Note: the PDK is modified. The flow below ran on IHP SG13G2 with a modified .lib file, in which the cells' delays, pin capacitances and power were randomly rescaled. The results are therefore not those of the original IHP SG13G2. The other PDK files (.lef, .gds, wire RC) are unchanged.

File: src/rtl/uart_pkg.sv
// uart_pkg: shared UART word width, receiver state encoding and line-level bit constants.
package uart_pkg;
  localparam int D_WIDTH = 14;
  localparam logic START_BIT = 1'b0;
  localparam logic STOP_BIT = 1'b1;
  typedef enum logic [2:0] {IDLE, START, DATA, STOP, BREAK} rx_state_e;
endpackage

File: src/rtl/uart_rx_sync.sv
// uart_rx_sync: STAGES-deep flop chain for the rx line, reset to the idle level (1).
module uart_rx_sync #(
  parameter int STAGES = 2
) (
  input  logic clk,
  input  logic rst_n,
  input  logic rx_i,
  output logic rx_s_o
);
  if (STAGES == 0) begin : g_bypass
    assign rx_s_o = rx_i;
  end else begin : g_chain
    logic [STAGES-1:0] sync_q;
    always_ff @(posedge clk or negedge rst_n) begin
      if (!rst_n) begin
        sync_q <= '1;
      end else begin
        sync_q[0] <= rx_i;
        for (int i = 1; i < STAGES; i++) sync_q[i] <= sync_q[i-1];
      end
    end
    assign rx_s_o = sync_q[STAGES-1];
  end
endmodule

File: src/rtl/uart_r.sv
// uart_r: UART receiver with mid-bit sampling, a one-entry valid/ready holding register,
// and framing-error / overrun pulses.
module uart_r
  import uart_pkg::*;
#(
  parameter int D_WIDTH      = uart_pkg::D_WIDTH,
  parameter int CLKS_PER_BIT = 1,
  parameter int SYNC_STAGES  = 2
) (
  input  logic               clk,
  input  logic               rst_n,
  input  logic               rx,
  output logic [D_WIDTH-1:0] rx_data,
  output logic               rx_valid,
  input  logic               rx_ready,
  output logic               rx_busy,
  output logic               frame_err,
  output logic               overrun
);
  localparam int HALF = (CLKS_PER_BIT - 1) / 2;
  localparam int PW = $clog2(CLKS_PER_BIT + 1);
  localparam int BW = $clog2(D_WIDTH + 1);
  localparam logic [PW-1:0] PH_HALF = PW'(HALF);
  localparam logic [PW-1:0] PH_LAST = PW'(CLKS_PER_BIT - 1);
  localparam logic [BW-1:0] BIT_LAST = BW'(D_WIDTH - 1);

  logic rx_s;
  rx_state_e state_q, state_d;
  logic [PW-1:0] ph_q, ph_d;
  logic [BW-1:0] bit_q, bit_d;
  logic [D_WIDTH-1:0] sh_q, sh_d, data_q, data_d;
  logic valid_q, valid_d, ferr_q, ferr_d, ovr_q, ovr_d, done;

  uart_rx_sync #(.STAGES(SYNC_STAGES)) u_sync (
    .clk   (clk),
    .rst_n (rst_n),
    .rx_i  (rx),
    .rx_s_o(rx_s)
  );

  // Phase counter counts up to the next sample; it restarts at 0 right after each sample.
  always_comb begin
    state_d = state_q;
    ph_d = ph_q;
    bit_d = bit_q;
    sh_d = sh_q;
    done = 1'b0;
    ferr_d = 1'b0;
    case (state_q)
      IDLE: if (rx_s == START_BIT) begin
        state_d = (HALF == 0) ? DATA : START;
        ph_d = (HALF == 0) ? '0 : PW'(1);
      end
      START: if (ph_q == PH_HALF) begin
        state_d = (rx_s == START_BIT) ? DATA : IDLE;
        ph_d = '0;
      end else begin
        ph_d = ph_q + 1'b1;
      end
      DATA: if (ph_q == PH_LAST) begin
        ph_d = '0;
        sh_d = {rx_s, sh_q[D_WIDTH-1:1]};
        bit_d = (bit_q == BIT_LAST) ? '0 : bit_q + 1'b1;
        state_d = (bit_q == BIT_LAST) ? STOP : DATA;
      end else begin
        ph_d = ph_q + 1'b1;
      end
      STOP: if (ph_q == PH_LAST) begin
        ph_d = '0;
        done = (rx_s == STOP_BIT);
        ferr_d = (rx_s != STOP_BIT);
        state_d = (rx_s == STOP_BIT) ? IDLE : BREAK;
      end else begin
        ph_d = ph_q + 1'b1;
      end
      BREAK: state_d = (rx_s == STOP_BIT) ? IDLE : BREAK;
      default: state_d = IDLE;
    endcase
  end

  // A completing word replaces the held one only if that one is leaving this same edge.
  always_comb begin
    valid_d = done | (valid_q & ~rx_ready);
    data_d = (done && (!valid_q || rx_ready)) ? sh_q : data_q;
    ovr_d = done & valid_q & ~rx_ready;
  end

  always_ff @(posedge clk or negedge rst_n) begin
    if (!rst_n) begin
      state_q <= IDLE;
      ph_q <= '0;
      bit_q <= '0;
      sh_q <= '0;
      data_q <= '0;
      valid_q <= 1'b0;
      ferr_q <= 1'b0;
      ovr_q <= 1'b0;
    end else begin
      state_q <= state_d;
      ph_q <= ph_d;
      bit_q <= bit_d;
      sh_q <= sh_d;
      data_q <= data_d;
      valid_q <= valid_d;
      ferr_q <= ferr_d;
      ovr_q <= ovr_d;
    end
  end

  assign rx_data = data_q;
  assign rx_valid = valid_q;
  assign rx_busy = (state_q == START) || (state_q == DATA) || (state_q == STOP);
  assign frame_err = ferr_q;
  assign overrun = ovr_q;
endmodule

File: config.mk
export PLATFORM = ihp-sg13g2
export DESIGN_NAME = uart_r
export DESIGN_NICKNAME = d
export VERILOG_FILES = /design/src/rtl/uart_pkg.sv /design/src/rtl/uart_rx_sync.sv /design/src/rtl/uart_r.sv
export SDC_FILE = /design/constraint.sdc
export NUM_CORES = 1
export LEC_CHECK = 0
export ABC_AREA = 1
export BUFFER_PORTS_ARGS = -buffer_cell sg13g2_buf_2
export CAP_MARGIN = 20
export CELL_PAD_IN_SITES_DETAIL_PLACEMENT = 2
export CELL_PAD_IN_SITES_GLOBAL_PLACEMENT = 2
export CORE_MARGIN = 18
export CORE_UTILIZATION = 40
export CTS_CLUSTER_DIAMETER = 30
export DETAILED_ROUTE_END_ITERATION = 7
export GPL_TIMING_DRIVEN = 0
export LIB_FILES = /design/modified/sg13g2_stdcell_typ_1p20V_25C.lib
export PLACE_DENSITY = 0.89
export SLEW_MARGIN = 5
export SYNTH_ARGS = -nofsm -noshare
export SYNTH_HDL_FRONTEND = slang
export SYNTH_HIERARCHICAL = 1
export SYNTH_SLANG_ARGS = --single-unit
File: constraint.sdc
create_clock -name clk -period 1.3 [get_ports clk]
set_input_delay 0.26 -clock clk [delete_from_list [all_inputs] [get_ports clk]]
set_output_delay 0.26 -clock clk [all_outputs]
set_load 0.02 [all_outputs]
File: ihp-sg13g2_excerpts/config.mk
# Excerpt of ihp-sg13g2/config.mk
# A value set with ?= is a default, which the design's own settings replace.
export DONT_USE_CELLS += \
sg13g2_lgcp_1 \
sg13g2_sighold \
sg13g2_slgcp_1 \
sg13g2_dfrbp_2
export IO_PLACER_V ?= Metal2
export IO_PLACER_H ?= Metal3
export CORE_MARGIN ?= 17.5
export PLACE_DENSITY ?= 0.65
export MIN_ROUTING_LAYER    ?= Metal2
export MAX_ROUTING_LAYER    ?= Metal5
File: ihp-sg13g2_excerpts/tech.lef
# Excerpt of ihp-sg13g2/lef/sg13g2_tech.lef
LAYER Metal1
  TYPE ROUTING ;
  DIRECTION HORIZONTAL ;
  PITCH 0.42 ;
  WIDTH 0.16 ;
END Metal1
LAYER Metal2
  TYPE ROUTING ;
  DIRECTION VERTICAL ;
  PITCH 0.48 ;
  WIDTH 0.20 ;
END Metal2
LAYER Metal3
  TYPE ROUTING ;
  DIRECTION HORIZONTAL ;
  PITCH 0.42 ;
  WIDTH 0.20 ;
END Metal3
LAYER Metal4
  TYPE ROUTING ;
  DIRECTION VERTICAL ;
  PITCH 0.48 ;
  WIDTH 0.20 ;
END Metal4
LAYER Metal5
  TYPE ROUTING ;
  DIRECTION HORIZONTAL ;
  PITCH 0.42 ;
  WIDTH 0.20 ;
END Metal5
# Excerpt of ihp-sg13g2/lef/sg13g2_stdcell.lef
SITE CoreSite
  CLASS CORE ;
  SIZE 0.48 BY 3.78 ;
END CoreSite
File: ihp-sg13g2_excerpts/setRC.tcl
# Excerpt of ihp-sg13g2/setRC.tcl
# Resistance in kohm and capacitance in pF, per um of wire. Final timing uses extracted values instead.
set_layer_rc -layer Metal2 -resistance 2.53519E-03 -capacitance 1.69121E-04
set_layer_rc -layer Metal3 -resistance 1.54329E-03 -capacitance 1.82832E-04
set_layer_rc -layer Metal4 -resistance 6.31424E-04 -capacitance 1.66454E-04
set_layer_rc -layer Metal5 -resistance 6.84051E-04 -capacitance 8.57431E-05
set_wire_rc -signal -resistance 2.07259E-03 -capacitance 1.73072E-04
set_wire_rc -clock -resistance 2.48603E-03 -capacitance 1.44812E-04
File: ihp-sg13g2_excerpts/modified/cells.lib
/* modified .lib (not the original values) */
/* An excerpt, not the whole library; the values are the modified ones that the flow read. It holds,
   for a selection of cell families, the type with the most instances after synthesis of the first
   run. It also covers part of the worst setup path after layout of the first run. Some of that
   path's arcs have their delay table, with only the index points near the path's slews and loads.
   Further tables are examples, with their first few index points only. Everything else is left out.
   */
/* /design/modified/sg13g2_stdcell_typ_1p20V_25C.lib (modified) */
library (sg13g2_stdcell_typ_1p20V_25C) {
  delay_model : table_lookup;
  capacitive_load_unit (1,pf);
  leakage_power_unit : "1pW";
  time_unit : "1ns";
  voltage_unit : "1V";
  input_threshold_pct_fall : 50;
  input_threshold_pct_rise : 50;
  nom_voltage : 1.2;
  output_threshold_pct_fall : 50;
  output_threshold_pct_rise : 50;
  slew_lower_threshold_pct_fall : 20;
  slew_lower_threshold_pct_rise : 20;
  slew_upper_threshold_pct_fall : 80;
  slew_upper_threshold_pct_rise : 80;
  power_lut_template (POWER_7x7ds1) {
    variable_1 : input_transition_time;
    variable_2 : total_output_net_capacitance;
  }
  lu_table_template (TIMING_DELAY_7x7ds1) {
    variable_1 : input_net_transition;
    variable_2 : total_output_net_capacitance;
  }
  power_lut_template (passive_POWER_7x1ds1) {
    variable_1 : input_transition_time;
  }
  cell (sg13g2_a21oi_1) {
    area : 9.072;
    cell_leakage_power : 75.5548;
    pin (Y) {
      direction : "output";
      function : "!((A1*A2)+B1)";
      timing () {
        related_pin : "A1";
        timing_sense : negative_unate;
        timing_type : combinational;
        cell_fall (TIMING_DELAY_7x7ds1) {
          index_1 ("0.0966, 0.174");
          index_2 ("0.001, 0.0234, 0.039");
          values ( \
            "0.0432385, 0.111061, 0.151761", \
            "0.0547258, 0.134339, 0.177303" \
          );
        }
      }
      internal_power () {
        related_pin : "B1";
        rise_power (POWER_7x7ds1) {
          index_1 ("0.0186, 0.0966");
          index_2 ("0.001, 0.0234");
          values ( \
            "0.00277802, 0.0033323", \
            "0.00270439, 0.00302401" \
          );
        }
      }
    }
    pin (A1) {
      direction : "input";
      capacitance : 0.00265225;
    }
    pin (A2) {
      direction : "input";
      capacitance : 0.00268355;
    }
    pin (B1) {
      direction : "input";
      capacitance : 0.0025329;
    }
  }
  cell (sg13g2_buf_1) {
    area : 7.2576;
    cell_leakage_power : 88.2536;
    pin (X) {
      direction : "output";
      function : "A";
      timing () {
        related_pin : "A";
        timing_sense : positive_unate;
        timing_type : combinational;
        cell_rise (TIMING_DELAY_7x7ds1) {
          index_1 ("0.0186, 0.0966");
          index_2 ("0.039, 0.0648, 0.108");
          values ( \
            "0.100101, 0.145416, 0.22111", \
            "0.121511, 0.166755, 0.242565" \
          );
        }
      }
    }
    pin (A) {
      direction : "input";
      capacitance : 0.00219549;
    }
  }
  cell (sg13g2_dfrbpq_1) {
    area : 48.9888;
    cell_leakage_power : 495.201;
    pin (Q) {
      direction : "output";
      function : "IQ";
      timing () {
        related_pin : "CLK";
        timing_sense : non_unate;
        timing_type : rising_edge;
        cell_rise (TIMING_DELAY_7x7ds1) {
          index_1 ("0.0186, 0.0966");
          index_2 ("0.001, 0.0234, 0.039");
          values ( \
            "0.123486, 0.175029, 0.209249", \
            "0.153168, 0.205165, 0.239476" \
          );
        }
      }
    }
    pin (CLK) {
      direction : "input";
      capacitance : 0.00301895;
      internal_power () {
        rise_power (passive_POWER_7x1ds1) {
          index_1 ("0.0186, 0.0966");
          values ( \
            "0.0086165, 0.00831519" \
          );
        }
      }
    }
    pin (D) {
      direction : "input";
      capacitance : 0.00154739;
    }
    pin (RESET_B) {
      direction : "input";
      capacitance : 0.00554446;
    }
    ff (IQ,IQN) {
      clear : "RESET_B'";
      clocked_on : "CLK";
      next_state : "D";
    }
  }
  cell (sg13g2_inv_1) {
    area : 5.4432;
    cell_leakage_power : 50.4026;
    pin (Y) {
      direction : "output";
      function : "!(A)";
      timing () {
        related_pin : "A";
        timing_sense : negative_unate;
        timing_type : combinational;
        cell_fall (TIMING_DELAY_7x7ds1) {
          index_1 ("0.0966, 0.174");
          index_2 ("0.001, 0.0234");
          values ( \
            "0.0202389, 0.0601035", \
            "0.0257075, 0.0774665" \
          );
        }
      }
    }
    pin (A) {
      direction : "input";
      capacitance : 0.00298215;
    }
  }
  cell (sg13g2_nand2_1) {
    area : 7.2576;
    cell_leakage_power : 39.8103;
    pin (Y) {
      direction : "output";
      function : "!(A*B)";
      internal_power () {
        related_pin : "B";
        rise_power (POWER_7x7ds1) {
          index_1 ("0.0186, 0.0966");
          index_2 ("0.001, 0.0234, 0.039");
          values ( \
            "0.00210997, 0.00226955, 0.00224286", \
            "0.00194495, 0.00212231, 0.00212793" \
          );
        }
      }
    }
    pin (A) {
      direction : "input";
      capacitance : 0.00305909;
    }
    pin (B) {
      direction : "input";
      capacitance : 0.00315681;
    }
  }
  cell (sg13g2_nand2_2) {
    area : 10.8864;
    pin (Y) {
      direction : "output";
      function : "!(A*B)";
      timing () {
        related_pin : "B";
        timing_sense : negative_unate;
        timing_type : combinational;
        cell_fall (TIMING_DELAY_7x7ds1) {
          index_1 ("0.0186, 0.0966");
          index_2 ("0.001, 0.0468");
          values ( \
            "0.0268318, 0.106548", \
            "0.0458844, 0.136122" \
          );
        }
      }
    }
    pin (A) {
      direction : "input";
      capacitance : 0.00592712;
    }
    pin (B) {
      direction : "input";
      capacitance : 0.00605592;
    }
  }
  cell (sg13g2_nor2_1) {
    area : 7.2576;
    cell_leakage_power : 61.3634;
    pin (Y) {
      direction : "output";
      function : "!(A+B)";
    }
    pin (A) {
      direction : "input";
      capacitance : 0.00334475;
    }
    pin (B) {
      direction : "input";
      capacitance : 0.00321097;
    }
  }
  cell (sg13g2_nor3_2) {
    area : 16.3296;
    pin (Y) {
      direction : "output";
      function : "!(A+B+C)";
      timing () {
        related_pin : "C";
        timing_sense : negative_unate;
        timing_type : combinational;
        cell_rise (TIMING_DELAY_7x7ds1) {
          index_1 ("0.0186, 0.0966");
          index_2 ("0.001, 0.0468");
          values ( \
            "0.0365753, 0.200286", \
            "0.0549266, 0.223443" \
          );
        }
      }
    }
    pin (A) {
      direction : "input";
      capacitance : 0.00633566;
    }
    pin (B) {
      direction : "input";
      capacitance : 0.00632698;
    }
    pin (C) {
      direction : "input";
      capacitance : 0.00612904;
    }
  }
  cell (sg13g2_o21ai_1) {
    area : 9.072;
    cell_leakage_power : 101.312;
    pin (Y) {
      direction : "output";
      function : "!((A1+A2)*B1)";
      timing () {
        related_pin : "A1";
        timing_sense : negative_unate;
        timing_type : combinational;
        cell_rise (TIMING_DELAY_7x7ds1) {
          index_1 ("0.0186, 0.0966");
          index_2 ("0.001, 0.0234, 0.039");
          values ( \
            "0.0427786, 0.143121, 0.21183", \
            "0.0610229, 0.16386, 0.23275" \
          );
        }
      }
    }
    pin (A1) {
      direction : "input";
      capacitance : 0.00296696;
    }
    pin (A2) {
      direction : "input";
      capacitance : 0.00293973;
    }
    pin (B1) {
      direction : "input";
      capacitance : 0.00282447;
    }
  }
  cell (sg13g2_xnor2_1) {
    area : 14.5152;
    cell_leakage_power : 91.5405;
    pin (Y) {
      direction : "output";
      function : "!(A^B)";
      timing () {
        related_pin : "A";
        timing_sense : non_unate;
        timing_type : combinational;
        cell_rise (TIMING_DELAY_7x7ds1) {
          index_1 ("0.0186, 0.0966");
          index_2 ("0.001, 0.0234");
          values ( \
            "0.0484125, 0.165909", \
            "0.0729246, 0.194539" \
          );
        }
      }
    }
    pin (A) {
      direction : "input";
      capacitance : 0.0059591;
    }
    pin (B) {
      direction : "input";
      capacitance : 0.00539361;
    }
  }
}
The following results are with the modified .lib, not the original.
======== Yosys cells after proc, flatten, opt, wreduce, memory -nomap -nowiden ========
Cells that the tools add are included.
storage, ports and cells
  flip-flop bits (word level) ............. 41
  output and inout bits ................... 18
  logic and storage cells ................. 54
cells by class
  add/subtract/negate cells ............... 2
  equality and inequality tests ........... 9
  muxes and demuxes ....................... 16
  bitwise operators ....................... 7
  reduce and logical (&&, ||, !) cells .... 11
operators with widths
  operator                                              number
  two-way mux 3 bit                                     5
  one-hot mux 3 bit (5 select lines)                    1
  inequality test 2 bit (second input constant)         4
  two-way mux 1 bit                                     7
  equality test 3 x 2 -> 1 bit (second input constant)  2
  adder 4 x 1 -> 4 bit (second input constant)          1
  equality test 4 bit (second input constant)           1
  two-way mux 4 bit                                     1
  AND reduction 2 bit                                   2
  AND reduction 4 bit                                   1
  bitwise AND 1 bit                                     3
  equality test 3 x 1 -> 1 bit (second input constant)  1
  equality test 3 bit (second input constant)           1
  zero test 3 bit                                       1
  logical OR 1 bit                                      3
  NOT 1 bit                                             3
  OR reduction 3 bit                                    1
  two-way mux 2 bit                                     1
  one-hot mux 1 bit (2 select lines)                    1
  nonzero test 2 bit                                    1
  adder 1 bit (second input constant)                   1
  logical AND 1 bit                                     1
  zero test 1 bit                                       1
  bitwise OR 1 bit                                      1

======== Depth between registers and ports, before layout ========
Gate-level depths: netlist of the first run.
  word-level depth ........................ 4
  depth in mapped cells ................... 7

======== Modules after synthesis ========
The synthesis of the first run kept the hierarchy.
by module, submodules not included
  module        instances  cells each  area an instance (um^2)  seq. area each (um^2)
  uart_r        1          156         2819.5                   1861.6
  uart_rx_sync  1          4           112.5                    98.0

======== Least setup slack after synthesis of the first run ========
OpenSTA, ideal clock, no wires.
  kind .................................... input-to-reg
  from .................................... input rx_ready
  to ...................................... register data_q[13] (netlist: rx_data[13])
  data arrival time ....................... 0.562 ns
  slack ................................... 0.644 ns
  stages .................................. 4
  path buffers ............................ 1
  cell sequence ........................... nand2b_1 nor2b_2 buf_4 a21oi_1
on the way
  word-level cells in the longest chain between the ends .. 2
RTL lines
  item                    line           RTL
  start: declaration      uart_r.sv:15   input logic rx_ready,
  logical OR 1 bit        uart_r.sv:84   data_d = (done && (!valid_q || rx_ready)) ? sh_q : data_q;
  logical AND 1 bit       uart_r.sv:84
  end signal: assignment  uart_r.sv:103  data_q <= data_d;
  end: declaration        uart_r.sv:31   logic [D_WIDTH-1:0] sh_q, sh_d, data_q, data_d;
No other way between the ends.
A chain may end at the register's enable or synchronous reset.

======== Worst setup path after layout of the first run ========
  from .................................... register state_q[1]
  to ...................................... register data_q[3] (netlist: rx_data[3])
on the way
  word-level cells in the longest chain between the ends .. 3
RTL lines
  item                          line          RTL
  start: declaration            uart_r.sv:28  rx_state_e state_q, state_d;
  start signal: assignment      uart_r.sv:99  state_q <= state_d;
  equality test 3 x 2 -> 1 bit  uart_r.sv:49  case (state_q)
  two-way mux 1 bit             uart_r.sv:49
  logical AND 1 bit             uart_r.sv:84
No other way between the ends.

======== Use of the excerpt's cells after synthesis of the first run ========
instances and area
  cell type                     number  total area (um^2)
  dfrbpq_1                      40      1959.6
  a21oi_1                       32      290.3
  inv_1                         25      136.1
  nand2_1                       21      152.4
  o21ai_1                       15      136.1
  buf_1                         5       36.3
  nor2_1                        4       29.0
  nand2_2                       2       21.8
  nor3_2                        1       16.3
  xnor2_1                       1       14.5
  types not in the excerpt (9)  14      139.7
  all cells                     160     2932.0

======== Worst setup path after layout of the first run, arc by arc ========
With extracted wires. A load is pins plus wire; the timer also models wire resistance, so a delay can differ from the table's value at that load.
launch
  kind .................................... reg-to-reg
  launch clock arrival .................... 0.1350 ns
arcs
  cell type  arc       edge in and out  wire delay to the input (ns)  slew at the input (ns)  load capacitance (pF)  cell delay (ns)  output arrival (ns)
  dfrbpq_1   CLK to Q  rise to rise     0.0000                        0.0264                  0.0154                 0.1595           0.2945
  nand2_2    B to Y    rise to fall     0.0002                        0.0560                  0.0122                 0.0565           0.3512
  nor3_2     C to Y    fall to rise     0.0002                        0.0420                  0.0287                 0.1417           0.4932
  inv_1      A to Y    rise to fall     0.0006                        0.1653                  0.0157                 0.0582           0.5519
  nor2b_2    A to Y    fall to rise     0.0001                        0.0442                  0.0210                 0.0781           0.6301
  buf_4      A to X    rise to rise     0.0001                        0.0817                  0.0167                 0.0740           0.7042
  buf_1      A to X    rise to rise     0.0002                        0.0224                  0.0402                 0.1026           0.8070
  a21oi_1    A1 to Y   rise to fall     0.0011                        0.1063                  0.0070                 0.0633           0.8715
at the end point
  data arrival time ....................... 0.8716 ns
  required time ........................... 1.3422 ns
  slack ................................... 0.4707 ns

The following results are with the modified .lib, not the original.
==> flow_metrics.tcl, run 1 <==
set metrics [dict create \
    drive_above_1_share_pct 18.7 \
    initial_drc_count 42 \
    setup.worst_path.start "state_q[1]" \
    fin_area_um2 3350 \
    fillerInstances 454 \
    grt_setup_unrepaired "false" \
    dp.final_hpwl_um 4260 \
    powerDensity_nw_per_um2 1080 \
    timing_worst_setup_path_type "register to register" \
    p_leak_nw 138 \
    hp-start "u_sync/g_chain.sync_q[0]" \
    drt_wl_total_um 5900 \
    final_common_cell "sg13g2_dfrbpq_1" \
    finalHoldWorstSlack_ns 0.157 \
    place_inst 194 \
    maxClockFrequency_ghz 1.21 \
    status "finished, final reports clean" \
    grt_start_max_net_pins 9 \
    final_hold_viol_count 0 \
    vdd_ir_drop_max_v 0.00910 \
    drt_first_pass_iters 4 \
    worst_setup_path_start_kind "register" \
    crit_arrival_ns 0.87 \
    postCtsSetupBuffers 0 \
    tap_cells 0 \
    io-pin-count 22 \
    report.final.setup_viol 0 \
    critPathRequiredTime_ns 1.34 \
    synth_cell_type_count 19 \
    clkLatencyLatePin_ns 0.14 \
    syn2layout_area_growth_pct 14.2 \
    cts.htree.levels 3 \
    final.setup_skew_ns 0.00385 \
    antenna_found_initial 0 \
    synthDominantCellAreaShare_pct 66.8 \
    die-height_um 122 \
    stdcell_count 203 \
    mostFrequentLayoutCells "40 x sg13g2_dfrbpq_1, 32 x sg13g2_a21oi_1, 25 x sg13g2_inv_1" \
    drc 0 \
    number_of_max_fanout_violations_in_the_final_report 0 \
    cells_after_synth 160 \
    metal2Wirelength_um 3540 \
    cts_hold_buf 0 \
    period_share_pct 63.8 \
    row_count 22 \
    vias 1255 \
    ys_ff_latch 40 \
    worst_hold_path_type "register to register" \
    coreArea_um2 7070 \
    tritoncts "built" \
    postSynthNetCount 164 \
    yosysWarnings 4 \
    ctsResizeCount 0 \
    grt.overflow.total 0 \
    cts.reportedPaths.clkPinSlew_ns 0.03 \
    post_detailed_route_count_of_antenna_violating_nets 0 \
    synth_area_um2 2930 \
    post-synth-top-area-cell "sg13g2_dfrbpq_1" \
    grt.total_usage_pct 6.02 \
    metal4_length_um 36 \
    synth_area_per_cell_um2 18.3 \
    numPortBuffers 21 \
    worst_slew_pin_slew_ns 0.165 \
    vias_per_cell 6.18 \
    cts.sink_count 40 \
    numCtsBuffers 9 \
    r2r-start "state_q[1]" \
    route.detailed.wl_per_inst_um 29.1 \
    yosysSeqAreaShare_pct 66.8 \
    cap_violations 0 \
    finalNetCount 209 \
    gpl.final_weighted_congestion 0.454 \
    tightest_slew_margin_relative_to_the_limit_pct 93.4 \
    floorplan.die_area_um2 14800 \
    cts-root-to-sink-buffers 2 \
    timing.final.max_slew_violations 0 \
    crit_path_max_fanout 8 \
    ctsRootBufferMaster "sg13g2_buf_4" \
    start_util_pct 41.5 \
    die_w_um 122 \
    vias_in_the_first_global_route 1309 \
    finalCriticalPeriod_ns 0.829 \
    setup_tns_ns 0 \
    num_antenna_cells 0 \
    metal3RoutedLength_um 2320 \
    global_route_wire_length_before_repair_um 9200 \
    dpl-instance-area_um2 3220 \
    synth_top_cells_by_area "sg13g2_dfrbpq_1 67%, sg13g2_a21oi_1 9.9%, sg13g2_nand2_1 5.2%" \
    cp-end-kind "register" \
]
[per-stage QoR]
stage	worst slack (ns)	util, %	power [W]
2_1_floorplan	0.644	-	0.00268
3_3_place_gp	0.536	44.2	0.00300
3_5_place_dp	0.410	45.5	0.00314
4_1_cts	0.473	47.4	0.00367
5_1_grt	0.389	47.4	0.00388
6_report	0.471	47.4	0.00363
[power by group]
group / switching [W] / internal [W] / total (W)
clock: 0.000286 / 0.000202 / 0.000488
sequential: 0.000201 / 0.00186 / 0.00207
combinational: 0.000704 / 0.000369 / 0.00107
[per-layer routing]
metal / GRT usage (%) / share of wire, % / vias up
Metal3: 8.08 / 39 / 12
Metal4: 0 / 0.61 / 0
Metal1: - / - / 639
Metal2: 17.1 / 60 / 604
Metal5: 0 / 0 / -
[state kept, by name, indices dropped and copies added, names as in the netlist]
name                   cells
rx_data                   14
sh_q                      14
bit_q                      4
state_q                    3
u_sync/g_chain.sync_q      2
frame_err                  1
overrun                    1
rx_valid                   1
[synthesized netlist by cell type]
| cell type | number |
|---|---|
| sg13g2_nor3_2 | 1 |
| sg13g2_xnor2_1 | 1 |
| sg13g2_inv_2 | 2 |
| sg13g2_buf_1 | 5 |
| sg13g2_buf_4 | 1 |
| sg13g2_nor3_1 | 1 |
| sg13g2_nor2b_2 | 1 |
| sg13g2_nand2_1 | 21 |
| sg13g2_nor2_1 | 4 |
| sg13g2_o21ai_1 | 15 |
| sg13g2_nand2_2 | 2 |
| sg13g2_dfrbpq_1 | 40 |
| sg13g2_nand3_1 | 2 |
| sg13g2_inv_1 | 25 |
| sg13g2_a22oi_1 | 1 |
| sg13g2_nand2b_1 | 3 |
| sg13g2_nand4_1 | 2 |
| sg13g2_nor2_2 | 1 |
| sg13g2_a21oi_1 | 32 |
[worst max-delay path, stage by stage, from the launching register on]
cell	delay, ns
sg13g2_dfrbpq_1	0.16
sg13g2_nand2_2	0.06
sg13g2_nor3_2	0.14
sg13g2_inv_1	0.06
sg13g2_nor2b_2	0.08
sg13g2_buf_4	0.07
sg13g2_buf_1	0.10
sg13g2_a21oi_1	0.06
[area by class of cell]
type / instances / area (um2) / share of cell area, %
Timing Repair Buffer: 34 / 285 / 8.51
Buffer: 6 / 50.8 / 1.52
Clock buffer: 9 / 131 / 3.90
Inverter: 27 / 151 / 4.50
Sequential cell: 40 / 1960 / 58.5
Multi-Input combinational cell: 87 / 771 / 23.0
[kinds of logic after synthesis]
group           Yosys count  share of synthesized area [%]
buf+inv                  33                           6.87
xor+xnor                  1                          0.495
compound gates           48                           14.9
simple gates             38                           10.9
flops                    40                           66.8
[path summary, 6_finish.rpt]
| path | end | slack, ns | cells after the start |
|---|---|---|---|
| setup / recovery | rx_data[3] | 0.47 | 7 |
| hold / removal | u_sync/g_chain.sync_q[1] | 0.16 | 0 |
| setup reg to reg | rx_data[3] | 0.47 | 7 |
| hold reg to reg | u_sync/g_chain.sync_q[1] | 0.16 | 0 |
| max in group asynchronous | rx_data[12] | 0.62 | 4 |
| min in group asynchronous | sh_q[12] | 0.33 | 2 |
Power figures use the tool's default switching activity.
==> run 2: changes to the inputs <==
--- a/config.mk
+++ b/config.mk
@@ -11,12 +11,12 @@
 export CELL_PAD_IN_SITES_DETAIL_PLACEMENT = 2
 export CELL_PAD_IN_SITES_GLOBAL_PLACEMENT = 2
 export CORE_MARGIN = 18
-export CORE_UTILIZATION = 40
+export CORE_UTILIZATION = 38
 export CTS_CLUSTER_DIAMETER = 30
 export DETAILED_ROUTE_END_ITERATION = 7
 export GPL_TIMING_DRIVEN = 0
 export LIB_FILES = /design/modified/sg13g2_stdcell_typ_1p20V_25C.lib
-export PLACE_DENSITY = 0.89
+export PLACE_DENSITY = 0.86
 export SLEW_MARGIN = 5
 export SYNTH_ARGS = -nofsm -noshare
 export SYNTH_HDL_FRONTEND = slang
==> constraint.sdc (replaced) <==
create_clock -name clk -period 0.8 [get_ports clk]
set_input_delay 0.16 -clock clk [delete_from_list [all_inputs] [get_ports clk]]
set_output_delay 0.16 -clock clk [all_outputs]
set_load 0.02 [all_outputs]
The following results are with the modified .lib, not the original.
==> flow_metrics.tcl, run 2 (synthesized netlist as in run 1, its figures left out) <==
set metrics [dict create \
    clkLatencyLatePin_ns 0.13 \
    timing_worst_setup_path_type "register to register" \
    drc 0 \
    drive_above_1_share_pct 19.1 \
    initial_drc_count 87 \
    die_w_um 124 \
    sw_frac_of_total_pct 32.8 \
    worst_path_largest_cell_delay_ns 0.16 \
    dpl-instance-area_um2 3220 \
    cap_violations 0 \
    timing.final.max_slew_violations 0 \
    vias 1281 \
    grt.overflow.total 0 \
    p_leak_nw 152 \
    die-height_um 124 \
    status "finished, final reports clean" \
    numCtsBuffers 9 \
    route.detailed.wl_per_inst_um 28.8 \
    grt_start_max_net_pins 9 \
    place_inst 194 \
    crit_path_max_fanout 8 \
    vdd_ir_drop_max_v 0.00942 \
    coreArea_um2 7600 \
    p_seq_share_pct 56.4 \
    tritoncts "built" \
    finalNetCount 215 \
    vias_per_cell 6.13 \
    report.final.setup_viol 0 \
    floorplan.die_area_um2 15300 \
    power.share.clock_pct 12.9 \
    grt_setup_unrepaired "false" \
    grt.total_usage_pct 5.72 \
    critPathRequiredTime_ns 0.84 \
    antenna_found_initial 0 \
    cts.reportedPaths.clkPinSlew_ns 0.03 \
    worst_slew_pin_slew_ns 0.164 \
    final.setup_skew_ns 0.00225 \
    fillerInstances 505 \
    final_hold_viol_count 0 \
    layout.core_utilization_pct 44.7 \
    syn2layout_area_growth_pct 15.8 \
    crit_slowest_cell "sg13g2_dfrbpq_1" \
    gpl.final_weighted_congestion 0.460 \
    drt_first_pass_iters 4 \
    number_of_max_fanout_violations_in_the_final_report 0 \
    tap_cells 0 \
    worst_hold_path_type "primary input to register" \
    fin_area_um2 3390 \
    start_util_pct 38.6 \
    tightest_slew_margin_relative_to_the_limit_pct 93.5 \
    worstPathCellList "nand2_2 -> nor3_2 -> inv_1 -> nor2b_2 -> buf_4 -> buf_2 -> a21oi_1" \
    cell_internal_pwr_w 0.00399 \
    global_route_wire_length_before_repair_um 9550 \
    num_antenna_cells 0 \
    cts.sink_count 40 \
    period_share_pct 92.6 \
    numPortBuffers 21 \
    dp.final_hpwl_um 4450 \
    total_switching_power_w 0.00195 \
    finalCriticalPeriod_ns 0.741 \
    vias_in_the_first_global_route 1397 \
    stdcell_count 209 \
    cp-end-kind "register" \
    comb_power_share_pct 30.7 \
    final_common_cell "sg13g2_dfrbpq_1" \
    row_count 23 \
    cts-root-to-sink-buffers 2 \
    drt_wl_total_um 6020 \
    worst_setup_path_start_kind "register" \
    mostFrequentLayoutCells "40 x sg13g2_dfrbpq_1, 32 x sg13g2_a21oi_1, 25 x sg13g2_inv_1" \
    cts.htree.levels 3 \
    powerDensity_nw_per_um2 1750 \
    io-pin-count 22 \
    maxClockFrequency_ghz 1.35 \
    finalHoldWorstSlack_ns 0.0942 \
    ctsRootBufferMaster "sg13g2_buf_4" \
    crit_arrival_ns 0.78 \
    post_detailed_route_count_of_antenna_violating_nets 0 \
    worst-r2r-setup-slack_ns 0.06 \
]
run 2: cell types whose count changed in the layout (fill, tap and decap cells not counted), sizes merged:
cell / previous run / this run
buf: 49 / 55
run 2: power by group through the flow:
stage / Clock [W] / Combinational, W / Sequential, W
2_1_floorplan: 0 / 0.000882 / 0.00347
3_3_place_gp: 0 / 0.00157 / 0.00331
3_5_place_dp: 0 / 0.00175 / 0.00336
4_1_cts: 0.000783 / 0.00180 / 0.00336
5_1_grt: 0.000866 / 0.00209 / 0.00342
6_report: 0.000766 / 0.00183 / 0.00335
run 2: stage by stage:
step	TNS, ns	worst slack [ns]	power [W]
after detailed placement	-0.209	-0.0374	0.00512
after floorplan	0	0.221	0.00435
after global routing	0	0.00118	0.00637
final	0	0.0595	0.00595
after global placement	0	0.113	0.00488
after CTS	0	0.0178	0.00594
run 2: routing by layer:
layer   wire [um]  global-route usage, %
Metal2       3660                   16.8
Metal3       2320                   7.39
Metal4         34                      0
Metal5          0                      0
run 2: what timing repair did:
| action | in CTS | in global routing |
|---|---|---|
| hold buffers | 0 | 0 |
| setup buffers | 2 | 4 |
| pin swaps | 1 | 1 |
| endpoints found under the setup margin | 8 | 10 |
| endpoints found under the hold margin | 0 | 0 |
| gates resized for setup | 0 | 2 |
run 2: area by class of cell:
| type | instances | area, um2 | area share (%) |
|---|---|---|---|
| inverters | 27 | 151 | 4.44 |
| clock buffers | 9 | 131 | 3.85 |
| plain buffers | 6 | 50.8 | 1.50 |
| flip-flops and latches | 40 | 1960 | 57.7 |
| repair buffers | 40 | 332 | 9.78 |
| multi-input cells | 87 | 771 | 22.7 |
run 2: worst max-delay path: cells and delay by family, from the launching register on:
kind            cells  cell delay, ns
simple gates        3            0.24
buf+inv             3            0.19
flops               1            0.16
compound gates      1            0.05
run 2: final timing paths:
| check | from | end | cells after the start |
|---|---|---|---|
| max | state_q[1] | rx_data[13] | 7 |
| min | rx | u_sync/g_chain.sync_q[0] | 2 |
| max reg2reg | state_q[1] | rx_data[13] | 7 |
| min reg2reg | u_sync/g_chain.sync_q[0] | u_sync/g_chain.sync_q[1] | 0 |
| max in group asynchronous | rst_n | state_q[2] | 4 |
| min in group asynchronous | rst_n | sh_q[12] | 2 |
==> run 3: changes to the inputs <==
--- a/config.mk
+++ b/config.mk
@@ -12,11 +12,11 @@
 export CELL_PAD_IN_SITES_GLOBAL_PLACEMENT = 2
 export CORE_MARGIN = 18
 export CORE_UTILIZATION = 38
-export CTS_CLUSTER_DIAMETER = 30
+export CTS_CLUSTER_DIAMETER = 80
 export DETAILED_ROUTE_END_ITERATION = 7
 export GPL_TIMING_DRIVEN = 0
 export LIB_FILES = /design/modified/sg13g2_stdcell_typ_1p20V_25C.lib
-export PLACE_DENSITY = 0.86
+export PLACE_DENSITY_LB_ADDON = 0.1
 export SLEW_MARGIN = 5
 export SYNTH_ARGS = -nofsm -noshare
 export SYNTH_HDL_FRONTEND = slang
The following results are with the modified .lib, not the original.
==> flow_metrics.tcl, run 3 (synthesized netlist as in run 1, its figures left out) <==
set metrics [dict create \
    status "finished, final reports clean" \
    cts-root-to-sink-buffers 2 \
    grt_setup_unrepaired "false" \
    timing_worst_setup_path_type "register to register" \
    timing.final.max_slew_violations 0 \
    cts.htree.levels 3 \
    vdd_ir_drop_max_v 0.00857 \
    grt_start_max_net_pins 9 \
    cts.reportedPaths.clkPinSlew_ns 0.03 \
    grt.overflow.total 0 \
    worst_path_largest_cell_delay_ns 0.16 \
    worst_hold_path_type "primary input to register" \
    row_count 23 \
    antenna_found_initial 0 \
    report.final.setup_viol 0 \
    cp-end-kind "register" \
    vias_per_cell 5.83 \
    post_detailed_route_count_of_antenna_violating_nets 0 \
    crit_path_max_fanout 8 \
    worst_setup_path_start_kind "register" \
    crit_arrival_ns 0.76 \
    cp_buf_inv_count 3 \
    tap_cells 0 \
    syn2layout_area_growth_pct 14.8 \
    num_antenna_cells 0 \
    grt.total_usage_pct 5.49 \
    crit_slowest_cell "sg13g2_dfrbpq_1" \
    drive_above_1_share_pct 19.5 \
    clkLatencyLatePin_ns 0.13 \
    final_hold_viol_count 0 \
    metal2Wirelength_um 3140 \
    critPathRequiredTime_ns 0.84 \
    io-pin-count 22 \
    maxClockFrequency_ghz 1.39 \
    finalHoldWorstSlack_ns 0.0936 \
    floorplan.die_area_um2 15300 \
    top_signal_layer_used "Metal4" \
    dp.final_hpwl_um 4200 \
    global_route_wire_length_before_repair_um 8990 \
    vias 1196 \
    coreArea_um2 7600 \
    drc 0 \
    dpl-instance-area_um2 3210 \
    metal3RoutedLength_um 2350 \
    drt_first_pass_iters 4 \
    finalNetCount 211 \
    layout.core_utilization_pct 44.3 \
    route.detailed.wl_per_inst_um 27.0 \
    critical_path_depth 7 \
    die_w_um 124 \
    place_inst 193 \
    initial_drc_count 40 \
    period_share_pct 89.8 \
    numCtsBuffers 9 \
    stdcell_count 205 \
    vias_in_the_first_global_route 1366 \
    worst_path_dominant_cell_family "simple AND/OR/NAND/NOR gates" \
    reg2reg_depth 7 \
    ctsRootBufferMaster "sg13g2_buf_4" \
    tightest_slew_margin_relative_to_the_limit_pct 93.7 \
    mostFrequentLayoutCells "40 x sg13g2_dfrbpq_1, 32 x sg13g2_a21oi_1, 25 x sg13g2_inv_1" \
    holdPathStages 2 \
    cts.sink_count 40 \
    number_of_max_fanout_violations_in_the_final_report 0 \
    final_common_cell "sg13g2_dfrbpq_1" \
    final.setup_skew_ns 0.00319 \
    worstPathCellList "nand2_2 -> nor3_2 -> inv_1 -> nor2b_2 -> buf_4 -> buf_2 -> a21oi_1" \
    tritoncts "built" \
    cts_hold_buf 0 \
    p_leak_nw 154 \
    finalCriticalPeriod_ns 0.719 \
    cap_violations 0 \
    start_util_pct 38.6 \
    powerDensity_nw_per_um2 1720 \
    gpl.final_weighted_congestion 0.470 \
    worst_slew_pin_slew_ns 0.158 \
    numPortBuffers 21 \
    die-height_um 124 \
    drt_wl_total_um 5530 \
    metal4_length_um 50 \
    fin_area_um2 3370 \
]
run 3: changes by cell type in the layout (fill, tap and decap cells not counted):
cell,before,now
sg13g2_buf_1,22,18
run 3: layer usage:
metal,track usage [%],vias to the layer above
Metal5,0,-
Metal4,0,0
Metal3,8.21,4
Metal2,14.6,549
Metal1,-,643
run 3: final timing paths:
check / start / end / slack (ns)
setup / recovery: state_q[1] / rx_data[4] / 0.08
hold reg to reg: u_sync/g_chain.sync_q[0] / u_sync/g_chain.sync_q[1] / 0.15
setup reg to reg: state_q[1] / rx_data[4] / 0.08
max in group asynchronous: rst_n / rx_valid / 0.31
min in group asynchronous: rst_n / sh_q[10] / 0.31
hold / removal: rx / u_sync/g_chain.sync_q[0] / 0.09
run 3: area by class of cell:
cell class	count	area, um2
repair buffers	36	303
multi-input cells	87	771
fillers	496	4230
clock buffers	9	131
flip-flops and latches	40	1960
inverters	27	151
plain buffers	6	50.8
run 3: per-stage QoR:
step	total power, W	setup slack, ns	TNS, ns
5_1_grt	0.00624	0.00750	0
3_5_place_dp	0.00508	-0.0249	-0.158
4_1_cts	0.00588	0.00272	0
2_1_floorplan	0.00435	0.221	0
3_3_place_gp	0.00491	0.115	0
6_report	0.00579	0.0815	0
run 3: worst register-to-register path, stage by stage, from the launching register on:
cell and delay [ns]:
sg13g2_dfrbpq_1 0.16, sg13g2_nand2_2 0.06, sg13g2_nor3_2 0.10, sg13g2_inv_1 0.05, sg13g2_nor2b_2 0.07, sg13g2_buf_4 0.07
sg13g2_buf_2 0.07, sg13g2_a21oi_1 0.04
run 3: where the power goes:
part,internal (W),switching [W],total [W]
Sequential,0.00303,0.000299,0.00333
Clock,0.000328,0.000452,0.000780
Combinational,0.000603,0.00108,0.00168
Total,0.00396,0.00183,0.00579
run 3: repair_timing:
| item | CTS | global route |
|---|---|---|
| setup endpoints to repair | 8 | 9 |
| pin swaps | 1 | 1 |
| setup buffers | 2 | 1 |
| resized for setup | 0 | 2 |
